--- src/rtl/nx_node_instr_store.sv ---
// ---------------------------------------------------------------------------
// nx_node_instr_store
//
// Owns the single-port instruction RAM that sits upstream of nx_node_core.
// Instruction words from the message decoder are appended at a write pointer.
// Fetches from the core are arbitrated against those loads, so that the RAM
// sees at most one access per cycle. Loads win by default. A fetch that has
// lost too many cycles in a row is then force-granted. Fetched words are
// registered and held until the next accepted fetch returns. The write
// pointer doubles as the populated-instruction count for the core.
//
// Ports:
//   i_clk, i_rst        clock, asynchronous active-high reset
//   i_clear             pulse: discard program (pointer, count, overflow -> 0)
//   i_load_valid/data   instruction word offered for append
//   o_load_ready        load accepted this cycle (valid && ready)
//   o_load_overflow     sticky: load offered while RAM full
//   i_instr_addr/rd_en  core fetch request
//   o_instr_rd_data     fetched word, held between returning reads
//   o_instr_stall       fetch not accepted this cycle
//   o_populated         instructions loaded (zero-extended/truncated count)
//   o_ram_*             RAM command interface (address, write, read strobe)
//   i_ram_rd_data       RAM read data, valid 1 cycle after o_ram_rd_en
// ---------------------------------------------------------------------------
module nx_node_instr_store #(
    parameter int RAM_ADDR_W       = 10,
    parameter int RAM_DATA_W       = 32,
    parameter int STARVE_LIMIT     = 4,
    parameter int NODE_PARAM_WIDTH = 16
) (
    input  logic                        i_clk,
    input  logic                        i_rst,
    input  logic                        i_clear,
    input  logic                        i_load_valid,
    input  logic [RAM_DATA_W-1:0]       i_load_data,
    output logic                        o_load_ready,
    output logic                        o_load_overflow,
    input  logic [RAM_ADDR_W-1:0]       i_instr_addr,
    input  logic                        i_instr_rd_en,
    output logic [RAM_DATA_W-1:0]       o_instr_rd_data,
    output logic                        o_instr_stall,
    output logic [NODE_PARAM_WIDTH-1:0] o_populated,
    output logic [RAM_ADDR_W-1:0]       o_ram_addr,
    output logic                        o_ram_wr_en,
    output logic [RAM_DATA_W-1:0]       o_ram_wr_data,
    output logic                        o_ram_rd_en,
    input  logic [RAM_DATA_W-1:0]       i_ram_rd_data
);

    // The pointer is one bit wider than the address so that a completely
    // full RAM (2^RAM_ADDR_W words) can be told apart from an empty one.
    localparam int PTR_W = RAM_ADDR_W + 1;
    localparam int CNT_W = $clog2(STARVE_LIMIT + 1);
    localparam logic [PTR_W-1:0] DEPTH = {1'b1, {RAM_ADDR_W{1'b0}}};
    localparam logic [CNT_W-1:0] LIMIT = CNT_W'(STARVE_LIMIT);

    logic [PTR_W-1:0]      r_wr_ptr;
    logic                  r_overflow;
    logic [CNT_W-1:0]      r_starve_cnt;
    logic                  r_rd_pending;
    logic [RAM_DATA_W-1:0] r_rd_data;

    logic w_full;
    logic w_starve_ok;
    logic w_load_go;
    logic w_fetch_go;

    // Arbitration. A load yields only to a fetch that has already been
    // stalled STARVE_LIMIT cycles in a row. A clear blocks loads in its own
    // cycle, so that no word lands in the program that is being discarded.
    always_comb begin
        w_full      = (r_wr_ptr == DEPTH);
        w_starve_ok = (r_starve_cnt < LIMIT);
        w_load_go   = i_load_valid && !w_full && !i_clear &&
                      (!i_instr_rd_en || w_starve_ok);
        w_fetch_go  = i_instr_rd_en && !w_load_go;
    end

    // RAM command mux. The write-data bus is zeroed when no load is
    // granted, so that a stale word is never presented to the RAM.
    always_comb begin
        o_ram_wr_en   = w_load_go;
        o_ram_rd_en   = w_fetch_go;
        o_ram_wr_data = w_load_go ? i_load_data : '0;
        o_ram_addr    = w_load_go ? r_wr_ptr[RAM_ADDR_W-1:0] : i_instr_addr;
        o_load_ready  = w_load_go;
        o_instr_stall = i_instr_rd_en && !w_fetch_go;
    end

    // Write pointer and sticky overflow flag. A clear has priority over a
    // same-cycle overflow attempt, so that the flag always comes back to 0
    // after a clear.
    always_ff @(posedge i_clk or posedge i_rst) begin
        if (i_rst) begin
            r_wr_ptr   <= '0;
            r_overflow <= 1'b0;
        end else if (i_clear) begin
            r_wr_ptr   <= '0;
            r_overflow <= 1'b0;
        end else begin
            if (w_load_go) begin
                r_wr_ptr <= r_wr_ptr + PTR_W'(1);
            end
            if (i_load_valid && w_full) begin
                r_overflow <= 1'b1;
            end
        end
    end

    // Starvation counter. It counts consecutive stalled-fetch cycles and
    // saturates at the limit. Any gap in the request, or a granted fetch,
    // restarts the count.
    always_ff @(posedge i_clk or posedge i_rst) begin
        if (i_rst) begin
            r_starve_cnt <= '0;
        end else if (!i_instr_rd_en || w_fetch_go) begin
            r_starve_cnt <= '0;
        end else if (w_starve_ok) begin
            r_starve_cnt <= r_starve_cnt + CNT_W'(1);
        end
    end

    // Read return path. The RAM answers one cycle after the strobe. The
    // word is captured a cycle later and then held, so that the core sees
    // stable data between fetches. Reset drops any read still in flight.
    always_ff @(posedge i_clk or posedge i_rst) begin
        if (i_rst) begin
            r_rd_pending <= 1'b0;
            r_rd_data    <= '0;
        end else begin
            r_rd_pending <= w_fetch_go;
            if (r_rd_pending) begin
                r_rd_data <= i_ram_rd_data;
            end
        end
    end

    assign o_instr_rd_data = r_rd_data;
    assign o_load_overflow = r_overflow;

    // The populated count is presented at the node-parameter width. It is
    // zero-extended when that width is wider than the pointer, and
    // truncated when it is narrower.
    generate
        if (NODE_PARAM_WIDTH > PTR_W) begin : g_pop_ext
            assign o_populated = {{(NODE_PARAM_WIDTH - PTR_W){1'b0}}, r_wr_ptr};
        end else begin : g_pop_trunc
            assign o_populated = r_wr_ptr[NODE_PARAM_WIDTH-1:0];
        end
    endgenerate

endmodule

--- config.mk ---
export PLATFORM = asap7
export DESIGN_NAME = nx_node_instr_store
export DESIGN_NICKNAME = d
export VERILOG_FILES = /design/src/rtl/nx_node_instr_store.sv
export SDC_FILE = /design/constraint.sdc
export NUM_CORES = 1
export LEC_CHECK = 0
export BUFFER_PORTS_ARGS = -buffer_cell BUFx4_ASAP7_75t_R
export CAP_MARGIN = 20
export CORE_MARGIN = 1.2
export CORE_UTILIZATION = 42
export CORNER = BC
export DETAILED_ROUTE_END_ITERATION = 7
export PLACE_DENSITY = 0.84
export SLEW_MARGIN = 10
export SYNTH_ARGS = -nofsm -noshare
export SYNTH_HDL_FRONTEND = slang
export SYNTH_SLANG_ARGS = --single-unit
--- constraint.sdc ---
# times in ps, capacitances in fF
create_clock -name i_clk -period 200 [get_ports i_clk]
set_input_delay 20 -clock i_clk [delete_from_list [all_inputs] [get_ports i_clk]]
set_output_delay 20 -clock i_clk [all_outputs]
set_load 5 [all_outputs]
* After elaboration in Yosys (flattened, before gate mapping)
Index checks and enable logic that the tools add are counted.
** Storage, ports and cells
- Input port bits :: 79
- Output and inout port bits :: 95
- Flip-flop bits (word level) :: 48
** Cells by class
- Reductions and logical operators :: 16
- Add/subtract/negate cells :: 2
- Muxes and demuxes :: 8
- Equality and inequality tests :: 1
- Magnitude comparators :: 1
** Operator list (number)
- 2-to-1 mux 32 bit :: 1
- 2-to-1 mux 11 bit :: 2
- adder 11 x 1 -> 11 bit (second input constant) :: 1
- == test 11 bit (second input constant) :: 1
- 2-to-1 mux 10 bit :: 1
- logical AND 1 bit :: 6
- 2-to-1 mux 3 bit :: 2
- nonzero test 2 bit :: 3
- logical NOT 1 bit :: 5
- adder 3 x 1 -> 3 bit (second input constant) :: 1
- < comparator 3 bit (second input constant) :: 1
- logical OR 1 bit :: 2
- 2-to-1 mux 1 bit :: 2

* Logic depth before layout (Yosys ltp)
Gate-level depths: netlist of the first run.
- Depth after elaboration :: 9
- Mapped depth :: 7
- Gate-level depth less buffers :: 5

* Least setup slack after synthesis of the first run
No wires, ideal clock.
- Path type :: flip-flop to output port
- From :: register r_wr_ptr[1]
- To :: output o_ram_wr_data[10]
- Setup slack :: -8.0 ps
- Cell stages (with the launch flop) :: 8
- Arrival time :: 188.0 ps
- Buffers on the path :: 2
- Cell sequence :: DFFASRHQNx1 > AND4x1 > AND5x2 > OR2x6 > INVx4 > BUFx12f > BUFx12f > AND2x4
** On the way
- Longest elaborated chain between the ends :: 6
** RTL lines
- from (decl) :: RTL line 57 : logic [PTR_W-1:0] r_wr_ptr;
- from (signal assigned) :: RTL line 102 : r_wr_ptr <= r_wr_ptr + PTR_W'(1);
- == test 11 bit :: RTL line 72 : w_full = (r_wr_ptr == DEPTH);
- logical NOT 1 bit :: RTL line 74 : w_load_go = i_load_valid && !w_full && !i_clear &&
- logical AND 1 bit (3 in a row) :: RTL line 74
- 2-to-1 mux 32 bit :: RTL line 84 : o_ram_wr_data = w_load_go ? i_load_data : '0;
- to (decl) :: RTL line 45 : output logic [RAM_DATA_W-1:0] o_ram_wr_data,
Every way passes these cells.

* Final worst setup path of the first run
- From :: register r_wr_ptr[7]
- To :: output o_ram_wr_data[15]
Same word-level chain as after synthesis.

==> results of run 1 <==
-- tightest hold or removal path, stage by stage --
cell      delay [ps]
BUFx2             10
BUFx4             21
AOI211x1           8
-- routing by layer --
layer,vias up,share of wire (%),routed length [µm]
M4,153,6.3,71
M6,0,0,0
M1,1377,-,-
M3,243,51,580
M5,0,13,144
M2,1753,29,333
M7,-,0,0
-- synthesized netlist by cell type, types with 4 or more instances --
cell type    instances
NAND2x1             33
DFFASRHQNx1         48
NOR2x1               5
OA211x2              4
AO21x1              18
AND3x1               5
OR3x1                7
BUFx2               14
OA21x2              38
AND2x4              20
INVx1               53
AND2x2              21
AND4x1               4
-- registers in the layout, summed over array words and instances, names as in the netlist --
signal,count
o_load_overflow,1
o_instr_rd_data,32
r_rd_pending,1
r_wr_ptr,11
r_starve_cnt,3
-- power groups by stage --
stage / Sequential [µW] / Combinational, µW / Clock [µW]
6_report: 338 / 405 / 190
3_5_place_dp: 347 / 371 / 0
3_3_place_gp: 346 / 369 / 0
2_1_floorplan: 346 / 224 / 0
4_1_cts: 338 / 401 / 195
5_1_grt: 340 / 420 / 203
-- cell families (layout without fill, tap and decap cells) --
| kind of cell | count (synthesis) | after routing | share of synthesized area (%) |
|---|---|---|---|
| simple gates | 104 | 104 | 26.8 |
| buf+inv | 74 | 286 | 11.1 |
| compound gates | 64 | 64 | 16.3 |
| flops | 48 | 48 | 45.2 |
| other cells | 2 | 53 | 0.217 |
| xor+xnor | 1 | 1 | 0.398 |
-- metrics by stage --
step / hold slack, ps / utilization (%) / total power, µW / setup TNS (ps) / cell area [µm²]
finish: 3.76 / 72.6 / 934 / -1415 / 66.7
global route: 1.33 / 72.6 / 964 / -1732 / 66.7
CTS: 2.63 / 71.8 / 934 / -1528 / 65.9
detailed placement: 38.5 / 66.5 / 719 / -89.1 / 61.1
global placement: 38.4 / 66.5 / 715 / -0.309 / 61.1
floorplan: 24.4 / - / 570 / -134 / 42.5
-- final cells by class --
type | instances | share of cell area (%)
Tie cell | 53 | 3.48
Inverter | 54 | 3.78
Sequential cell | 48 | 27.3
Tap cell | 70 | 3.06
Timing Repair Buffer | 221 | 34.2
Clock buffer | 7 | 1.01
Multi-Input combinational cell | 169 | 26.5
Timing Repair inverter | 3 | 0.569
Clock inverter | 1 | 0.109
-- final timing paths --
check | end | slack, ps | cells after the start
max in group asynchronous | o_instr_rd_data[20] | 157 | 3
min reg2reg | r_starve_cnt[2] | 46 | 2
max | o_ram_wr_data[15] | -36 | 7
min in group asynchronous | r_starve_cnt[0] | 10 | 3
min | r_wr_ptr[0] | 4 | 3
max reg2reg | r_wr_ptr[10] | 18 | 5
-- layout by cell type, fill, tap and decap left out, drive strengths merged, types with 4 or more instances in the layout --
master | synthesis | layout
OR3 | 7 | 7
TIEHI | 1 | 48
OA21 | 38 | 38
NOR2 | 5 | 5
AO21 | 18 | 18
INV | 54 | 58
NAND2 | 33 | 33
AND2 | 41 | 41
AND4 | 4 | 4
OA211 | 4 | 4
DFFASRHQN | 48 | 48
AND3 | 5 | 5
TIELO | 1 | 5
BUF | 20 | 228
-- repair_timing --
item                                    in CTS  in global routing
pin swaps                                    3                  6
hold buffers                                34                  0
setup buffers                                1                  2
endpoints found under the hold margin       34                  0
endpoints found under the setup margin      46                 46
gates cloned                                 2                  1
gates resized for setup                     59                 18
==> results by group, run 1 <==
Clock network
  • TritonCTS clock tree: done
  • TritonCTS buffer count: 5
  • Max clock buf depth: 2
  • Worst-Skew Late Latency: roughly 41 ps
  • Root Driver: BUFx2
  • CTS clk-pin slew, worst paths: 28 ps
  • H-tree depth: 2
  • Clock Sinks: 48

Timing
  • Worst Tran Pin Value: 113 ps
  • Final Max Slew Viols: 0
  • RSZ-0062 raised after global routing: yes
  • Final Skew: 4.54 ps
  • Slew headroom: between 60% and 70%
  • Final setup violation count: 46
  • Max Fclk: 4240 MHz
  • Fin worst setup slack: -35.7 ps
  • Period utilisation layout: 118%
  • Final Critical Period: 236 ps
  • Final Hold Violating Endpoints: 0

Worst setup path
  • Setup Crit Path Kind: register to output port
  • Slowest stage delay, CP: between 40 and 50 ps
  • CP max FO: 5
  • Crit path launch: r_wr_ptr[7]
  • CP bufs+invs: 3
  • Top cell by count, worst path: BUFx6f
  • Top delay family on crit path: simple AND/OR/NAND/NOR gates
  • Crit path required time: 180 ps
  • Critical-path top delay cell: DFFASRHQNx1
  • Crit. End Element: output port
  • Worst r2r src: r_wr_ptr[3]
  • Worst-path cell chain: AND3x1 > AND5x2 > OR2x6 > BUFx6f > INVx8 > AND2x4 > BUFx6f
  • Crit start category: register
  • CP arrival: 216 ps

Power and ir drop
  • Max IR drop VDD: 5.16 mV
  • Leak pwr: 0.0419 µW
  • Pwr Density: 14000 nW/µm²
  • Switching power total: between 300 and 400 µW
  • Sequential share of power: between 30% and 40%
  • Clock Power Share: 20.4%
  • Pint: around 600 µW
  • Comb pwr share: 43.4%
  • Switch share: 35.3%

Min path
  • Hold path startpoint: i_clear
  • Worst hold path type: input pin to register

Synth
  • Synthesis warning total: 1
  • Syn_area_per_cell: ~0.14 µm²
  • Synthesized instance count: about 300
  • Most area-hungry cell type in the Yosys netlist: DFFASRHQNx1
  • Yosys cell types: 29
  • Most common flop cell mapped by yosys: DFFASRHQNx1
  • Post-synth top area share: 45.2%
  • Post-synth ARST share: 100%
  • Sequential area share after synthesis: a little under half
  • Top cells by area, synth: DFFASRHQNx1, OA21x2, AND2x4, NAND2x1, INVx1
  • FF+latch count, synth: 48
  • Syn Std Cell Area: 40.3 µm²

Route
  • Number of remaining DRC errors: 0
  • Routed vias: 3526
  • Iteration-0 DRC Markers: 72
  • Final wirelength: approximately 1.1 mm
  • First-pass DRT Iterations: 4
  • DR WL/cell: 1.81 µm
  • Avg Vias per Cell: 5.63
  • DRT antenna net count: 0

Run
  • Max_cap viols: 0

Status
  • Outcome: finished, violations left
  • Failing checks: setup timing

GRT
  • GRT busiest layer: M3
  • Vias in the first global route: 3633
  • Gr ovfl total: 0
  • First-pass GRT wire length: 1.76 mm
  • Largest net degree at the start of global routing: 65
  • Total Routing Usage GR: 9.12%
  • M3 track demand over resource: 19.9%
  • Routing usage on M4: between 2 and 2.5%
  • GR Util M2: 16.6%

Floorplanning
  • Chip height: around 12 µm
  • Die X: about 12 µm
  • Num ports: 174
  • Die Area: 149 µm²
  • Core Box Area: 91.9 µm²
  • Num rows: 35
  • Starting Density: between 40% and 50%

Cells and area
  • Layout cell share with drive strength beyond 1: 58.3%
  • Seq. cell area: 18.2 µm²
  • Fin nets: 634
  • Area delta synth->final: 65.5%
  • Post-Layout Cell Count: approximately 630
  • Area occupied by multi-input gates: about 18 µm²
  • Fillers: 475
  • Diodes inserted: 0

Placed design
  • Final GP Congestion: 0.572
  • Pre-CTS setup slack: -4.36 ps
  • DP Wirelength: between 800 and 900 µm
  • # port buffers: approximately 170
  • Placed cells: 578
No activity file was read; power rests on OpenSTA's default activity.
==> run 2, diff against run 1 <==
--- a/config.mk
+++ b/config.mk
@@ -8,10 +8,11 @@
 export BUFFER_PORTS_ARGS = -buffer_cell BUFx4_ASAP7_75t_R
 export CAP_MARGIN = 20
 export CORE_MARGIN = 1.2
-export CORE_UTILIZATION = 42
+export CORE_UTILIZATION = 43
 export CORNER = BC
+export CTS_BUF_LIST = BUFx2_ASAP7_75t_R BUFx4_ASAP7_75t_R BUFx8_ASAP7_75t_R
 export DETAILED_ROUTE_END_ITERATION = 7
-export PLACE_DENSITY = 0.84
+export PLACE_DENSITY = 0.86
 export SLEW_MARGIN = 10
 export SYNTH_ARGS = -nofsm -noshare
 export SYNTH_HDL_FRONTEND = slang
==> results by group, run 2 (synthesis gave the netlist of run 1 again) <==
Cells and area
  • Commonest non-fill, non-tap cell in the layout: BUFx4
  • Seq. cell area: 18.2 µm² (unchanged)
  • Layout cell share with drive strength beyond 1: 58.3% (+0.075 points)
  • Max reg flops: 32 (unchanged)
  • Fin nets: 635 (+0.16%)
  • Fillers: 432 (-9.1%)
  • Commonest non-fill, non-tap cells in the layout: BUFx4, INVx1, DFFASRHQNx1, TIEHIx1, BUFx2
  • Area delta synth->final: 65.3%
  • Diodes inserted: 0 (unchanged)
  • Area occupied by multi-input gates: 17.7 µm² (+0.33%)

Floorplanning
  • Core Box Area: 90.8 µm² (-1.1%)
  • Die X: 12.1 µm (-0.94%)
  • Die Area: 146 µm² (-1.9%)
  • Chip height: 12.1 µm (-0.94%)
  • Num rows: 35 (unchanged)
  • Starting Density: 44.3% (+0.49 points)
  • Num ports: 174 (unchanged)

Min path
  • Hold depth: 3 (unchanged)
  • Worst hold path type: input pin to register
  • Hold path startpoint: i_clear
  • Worst Hold End: r_wr_ptr[0]

GRT
  • Total Routing Usage GR: 9.68% (+0.55 points)
  • First-pass GRT wire length: 1.83 mm (+4.1%)
  • Vias in the first global route: 3639 (+0.17%)
  • Largest net degree at the start of global routing: 65 (unchanged)
  • Gr ovfl total: 0 (unchanged)

Worst setup path
  • Worst r2r src: r_wr_ptr[3]
  • CP arrival: 219 ps (+3 ps)
  • Crit path required time: 180 ps (about the same)
  • Setup Crit Path Kind: register to output port
  • CP max FO: 5 (unchanged)
  • Crit. End Element: output port
  • Reg2Reg Setup Slack: 18 ps (about the same)
  • Reg-to-reg critical path endpoint: r_wr_ptr[8]
  • R2R cell count: 5 (unchanged)
  • Crit start category: register

Power and ir drop
  • Max IR drop VDD: 4.87 mV (-5.5%)
  • Pwr Density: 13600 nW/µm² (-3.1%)
  • Leak pwr: 0.0418 µW (-0.38%)

Clock network
  • Clock Sinks: 48 (unchanged)
  • H-tree depth: 2 (unchanged)
  • TritonCTS clock tree: done
  • TritonCTS buffer count: 5 (unchanged)
  • CTS clk-pin slew, worst paths: 30 ps (about the same)
  • Root Driver: BUFx2
  • Max clock buf depth: 2 (unchanged)
  • Worst-Skew Late Latency: 41 ps (about the same)

Timing
  • Worst Tran Pin Value: 125 ps (+12.4 ps)
  • Slew headroom: 60.8% (-3.9 points)
  • Final Critical Period: 239 ps (+3.49 ps)
  • Final setup violation count: 46 (unchanged)
  • Max Fclk: 4180 MHz (-1.5%)
  • Final Max Slew Viols: 0 (unchanged)
  • RSZ-0062 raised after global routing: yes
  • Final Skew: 3.53 ps (-1.01 ps)
  • Fin worst setup slack: -39.2 ps (-3.49 ps)
  • Period utilisation layout: 120% (+1.7 points)
  • Setup TNS: -1526 ps (-111 ps)
  • Final Hold Violating Endpoints: 0 (unchanged)
  • WHS: 4.93 ps (+1.17 ps)

Status
  • Failing checks: setup timing
  • Outcome: finished, violations left

Route
  • Final wirelength: 1.17 mm (+3.5%)
  • Routed length on M2: 341 µm (+2.4%)
  • Routed vias: 3646 (+3.4%)
  • DR WL/cell: 1.87 µm (+3.4%)
  • Iteration-0 DRC Markers: 67 (-6.9%)
  • First-pass DRT Iterations: 4 (unchanged)
  • Avg Vias per Cell: 5.81 (+3.2%)
  • M3 WL: 566 µm (-2.4%)
  • DRT antenna net count: 0 (unchanged)
  • Routed M4 length: 103 µm (+45%)
  • Number of remaining DRC errors: 0 (unchanged)

Placed design
  • DP Wirelength: 897 µm (+1.5%)
  • # port buffers: 168 (unchanged)
  • Final GP Congestion: 0.582 (+1.7%)

Run
  • Max_cap viols: 0 (unchanged)
## run 2: timing repair
action                     in CTS  in global routing
hold buffers                   34                  0
pin swaps                       5                  3
setup endpoints to repair      46                 46
setup buffers                   1                  4
hold endpoints to repair       34                  0
resized for setup              58                 13
cloned                          2                  1
## run 2: area by class of cell
cell class,instances,share of cell area (%)
tap,70,3.07
multi-input combinational,169,26.6
timing repair inverter,3,0.548
tie,53,3.48
inverter,54,3.79
clock buffer,6,0.657
timing repair buffer,222,34.3
sequential,48,27.3
clock inverter,2,0.197
## run 2: per-layer routing
| metal | GRT usage, % | vias up | part of all wire [%] |
|---|---|---|---|
| M4 | 2.74 | 146 | 8.8 |
| M6 | 0 | 0 | 0 |
| M2 | 17.4 | 1829 | 29 |
| M1 | - | 1379 | - |
| M7 | 0 | - | 0 |
| M3 | 20.5 | 292 | 48 |
| M5 | 6.85 | 0 | 14 |
## run 2: where the power goes
part           total, µW  switching (µW)  internal, µW
sequential           338            23.2           315
clock                159             114          45.1
combinational        406             195           211
## run 2: worst max path at each step
stage	start	endpoint	slack, ps	depth (start not counted)
after floorplan	r_wr_ptr[5]	o_ram_wr_data[10]	-5	7
after global placement	r_wr_ptr[6]	o_ram_wr_data[0]	-2	6
after detailed placement	r_wr_ptr[6]	o_ram_wr_data[25]	-2	6
after CTS	r_wr_ptr[5]	o_ram_addr[4]	-38	6
after global routing	r_wr_ptr[5]	o_ram_addr[6]	-46	7
final	r_wr_ptr[6]	o_ram_addr[6]	-39	7
## run 2: stage by stage
| stage | setup WS (ps) | power, µW | util (%) | std cells | area (µm²) |
|---|---|---|---|---|---|
| 3_3_place_gp | -2.14 | 715 | 67.2 | 577 | 61.0 |
| 4_1_cts | -37.8 | 901 | 72.3 | 622 | 65.6 |
| 6_report | -39.2 | 904 | 73.3 | 627 | 66.6 |
| 3_5_place_dp | -2.04 | 719 | 67.2 | 577 | 61.0 |
| 2_1_floorplan | -4.59 | 570 | - | 344 | 42.5 |
| 5_1_grt | -46.0 | 930 | 73.3 | 627 | 66.6 |
## run 2: critical path, cell delays in order, from the launching register on
cell,delay [ps]
DFFASRHQNx1,47
AND3x1,21
AND5x2,31
OR2x6,24
BUFx6f,17
INVx8,6
AO21x1,16
BUFx6f,15
==> run 3, diff against run 2 <==
--- a/config.mk
+++ b/config.mk
@@ -5,6 +5,7 @@
 export SDC_FILE = /design/constraint.sdc
 export NUM_CORES = 1
 export LEC_CHECK = 0
+export ABC_AREA = 1
 export BUFFER_PORTS_ARGS = -buffer_cell BUFx4_ASAP7_75t_R
 export CAP_MARGIN = 20
 export CORE_MARGIN = 1.2
@@ -12,7 +13,7 @@
 export CORNER = BC
 export CTS_BUF_LIST = BUFx2_ASAP7_75t_R BUFx4_ASAP7_75t_R BUFx8_ASAP7_75t_R
 export DETAILED_ROUTE_END_ITERATION = 7
-export PLACE_DENSITY = 0.86
+export PLACE_DENSITY = 0.84
 export SLEW_MARGIN = 10
 export SYNTH_ARGS = -nofsm -noshare
 export SYNTH_HDL_FRONTEND = slang
==> results by group, run 3 <==
Status
  • Outcome: finished, violations left
  • Failing checks: setup timing

Timing
  • Final setup violation count: 46 (unchanged)
  • Max Fclk: 4080 MHz (-2.5%)
  • Final Hold Violating Endpoints: 0 (unchanged)
  • Period utilisation layout: 123% (+3.0 points)
  • Setup TNS: -1792 ps (-266 ps)
  • Fin worst setup slack: -45.2 ps (-6.01 ps)
  • Final Critical Period: 245 ps (+6.01 ps)
  • Slew headroom: 61.4% (+0.60 points)
  • Final Max Slew Viols: 0 (unchanged)
  • WHS: 4.70 ps (-0.227 ps)
  • RSZ-0062 raised after global routing: yes
  • Final Skew: 3.69 ps (+0.156 ps)
  • Worst Tran Pin Value: 123 ps (-1.91 ps)

Route
  • Avg Vias per Cell: 5.55 (-4.6%)
  • Final wirelength: 1.19 mm (+1.5%)
  • DR WL/cell: 1.70 µm (-8.7%)
  • First-pass DRT Iterations: 3 (-1)
  • DRT antenna net count: 0 (unchanged)
  • Routed vias: 3867 (+6.1%)
  • Iteration-0 DRC Markers: 42 (-37%)
  • Number of remaining DRC errors: 0 (unchanged)

Synth
  • Synthesis warning total: 1 (unchanged)
  • Commonest cells in the netlist: NAND2x1, INVx1, DFFASRHQNx1, OA21x2
  • Post-synth top area share: 40.8% (-4.4 points)
  • Synthesized instance count: 341 (+16%)
  • Post-synth ARST share: 100% (unchanged)
  • Most area-hungry cell type in the Yosys netlist: DFFASRHQNx1
  • Syn Std Cell Area: 44.6 µm² (+11%)
  • Top cells by area, synth: DFFASRHQNx1, NAND2x1, OA21x2, AND2x2, NOR2x1
  • Syn_area_per_cell: 0.131 µm² (-4.8%)
  • Most frequent cell after synthesis: NAND2x1
  • Most common flop cell mapped by yosys: DFFASRHQNx1
  • FF+latch count, synth: 48 (unchanged)
  • Yosys cell types: 26 (-10%)
  • Sequential area share after synthesis: 40.8% (-4.4 points)

Power and ir drop
  • Pwr Density: 12900 nW/µm² (-4.6%)
  • Leak pwr: 0.0476 µW (+14%)
  • Max IR drop VDD: 5.92 mV (+22%)

Clock network
  • TritonCTS clock tree: done
  • Root Driver: BUFx2
  • TritonCTS buffer count: 5 (unchanged)
  • Clock Sinks: 48 (unchanged)
  • Worst-Skew Late Latency: 42 ps (about the same)
  • H-tree depth: 2 (unchanged)
  • Max clock buf depth: 2 (unchanged)
  • CTS clk-pin slew, worst paths: 35 ps (+5 ps)

Min path
  • Hold path startpoint: i_ram_rd_data[3]
  • Worst hold path type: input pin to register

GRT
  • Vias in the first global route: 3768 (+3.5%)
  • Total Routing Usage GR: 8.70% (-0.98 points)
  • Largest net degree at the start of global routing: 65 (unchanged)
  • First-pass GRT wire length: 1.84 mm (+0.60%)
  • Gr ovfl total: 0 (unchanged)

Worst setup path
  • Crit start category: register
  • Crit. End Element: output port
  • Worst r2r src: r_wr_ptr[1]
  • Setup Crit Path Kind: register to output port
  • Crit path launch: r_wr_ptr[7]
  • CP max FO: 11 (+6)
  • Crit path required time: 180 ps (about the same)
  • CP arrival: 225 ps (+6 ps)

Cells and area
  • Commonest non-fill, non-tap cells in the layout: BUFx4, INVx1, NAND2x1
  • Max reg flops: 32 (unchanged)
  • Layout cell share with drive strength beyond 1: 54.7% (-3.6 points)
  • Commonest non-fill, non-tap cell in the layout: BUFx4
  • Fin nets: 701 (+10%)
  • Diodes inserted: 0 (unchanged)
  • Area delta synth->final: 65.7%

Placed design
  • Final GP Congestion: 0.556 (-4.4%)
  • DP Wirelength: 906 µm (+0.97%)
  • # port buffers: 168 (unchanged)

Floorplanning
  • Chip height: 12.6 µm (+4.2%)
  • Num ports: 174 (unchanged)
  • Die X: 12.6 µm (+4.2%)
  • Core Box Area: 101 µm² (+11%)
  • Die Area: 158 µm² (+8.6%)
  • Starting Density: 44.2% (-0.11 points)
  • Num rows: 37 (+5.7%)

Run
  • Max_cap viols: 0 (unchanged)
-- run 3: cell count changes in the layout (fill, tap and decap cells not counted), sizes merged, moves of 11 or more --
| cell | delta |
|---|---|
| BUF | +27 |
| NOR2 | +27 |
| NAND2 | +25 |
| AOI21 | +19 |
| AO21 | -17 |
| OAI21 | +11 |
-- run 3: stage by stage --
stage	worst slack, ps	util (%)	instance area, µm²	std cells	total power [µW]
6_report	-45.2	73.3	73.9	697	957
5_1_grt	-55.3	73.3	73.9	697	987
4_1_cts	-46.2	70.8	71.4	683	945
3_5_place_dp	1.85	65.3	65.8	634	743
3_3_place_gp	4.25	65.3	65.8	634	739
2_1_floorplan	1.66	-	46.8	392	589
-- run 3: area by class of cell --
| cell class | instances | area (µm²) |
|---|---|---|
| clock buffers | 5 | 0.365 |
| clock inverters | 3 | 0.467 |
| fillers | 487 | 27.0 |
| inverters | 58 | 2.60 |
| multi-input cells | 206 | 21.1 |
| flip-flops and latches | 48 | 18.2 |
| well taps | 74 | 2.16 |
| tie cells | 53 | 2.32 |
| repair buffers | 250 | 26.7 |
-- run 3: report_power, final --
group	internal, µW	leakage (µW)	switching [µW]
Clock	45.7	0.000409	127
Sequential	317	0.00554	24.1
Combinational	231	0.0417	214
Total	593	0.0476	364
-- run 3: path summary, 6_finish.rpt --
| kind | to | slack [ps] | cells past startpoint |
|---|---|---|---|
| setup reg to reg | r_wr_ptr[8] | 8 | 10 |
| min in group asynchronous | o_instr_rd_data[0] | 7 | 3 |
| max in group asynchronous | r_wr_ptr[0] | 158 | 3 |
| hold reg to reg | r_starve_cnt[2] | 48 | 1 |
| setup / recovery | o_ram_addr[5] | -45 | 9 |
| hold / removal | o_instr_rd_data[3] | 5 | 3 |
-- run 3: repair_timing --
item | CTS | global route
hold buffers | 34 | 1
pin swaps | 5 | 10
setup buffers | 7 | 11
endpoints found under the setup margin | 47 | 49
resized for setup | 74 | 35
hold endpoints to repair | 37 | 1
cloned | 0 | 2
-- run 3: worst max-delay path, stage by stage (launching register included) --
cell         delay, ps
DFFASRHQNx1         50
NAND2x1             15
NOR2x1              11
NAND2x1             12
OAI21x1             13
NOR2x2              20
BUFx6f              21
BUFx3               15
AOI21x1              8
BUFx6f              15
-- run 3: metal layers --
metal	track usage, %	wire [µm]
M3	16.8	542
M7	0	0
M5	2.78	61
M2	18.5	421
M6	0	0
M4	4.67	163
-- run 3: logic make-up after synthesis --
kind of cell,count (synthesis),share of synthesized area [%]
other,2,0.196
flip-flops,48,40.8
buffers and inverters,85,12.6
AND/OR/NAND/NOR,138,29.6
AO/OA/AOI/OAI,66,16.1
XOR/XNOR,2,0.719
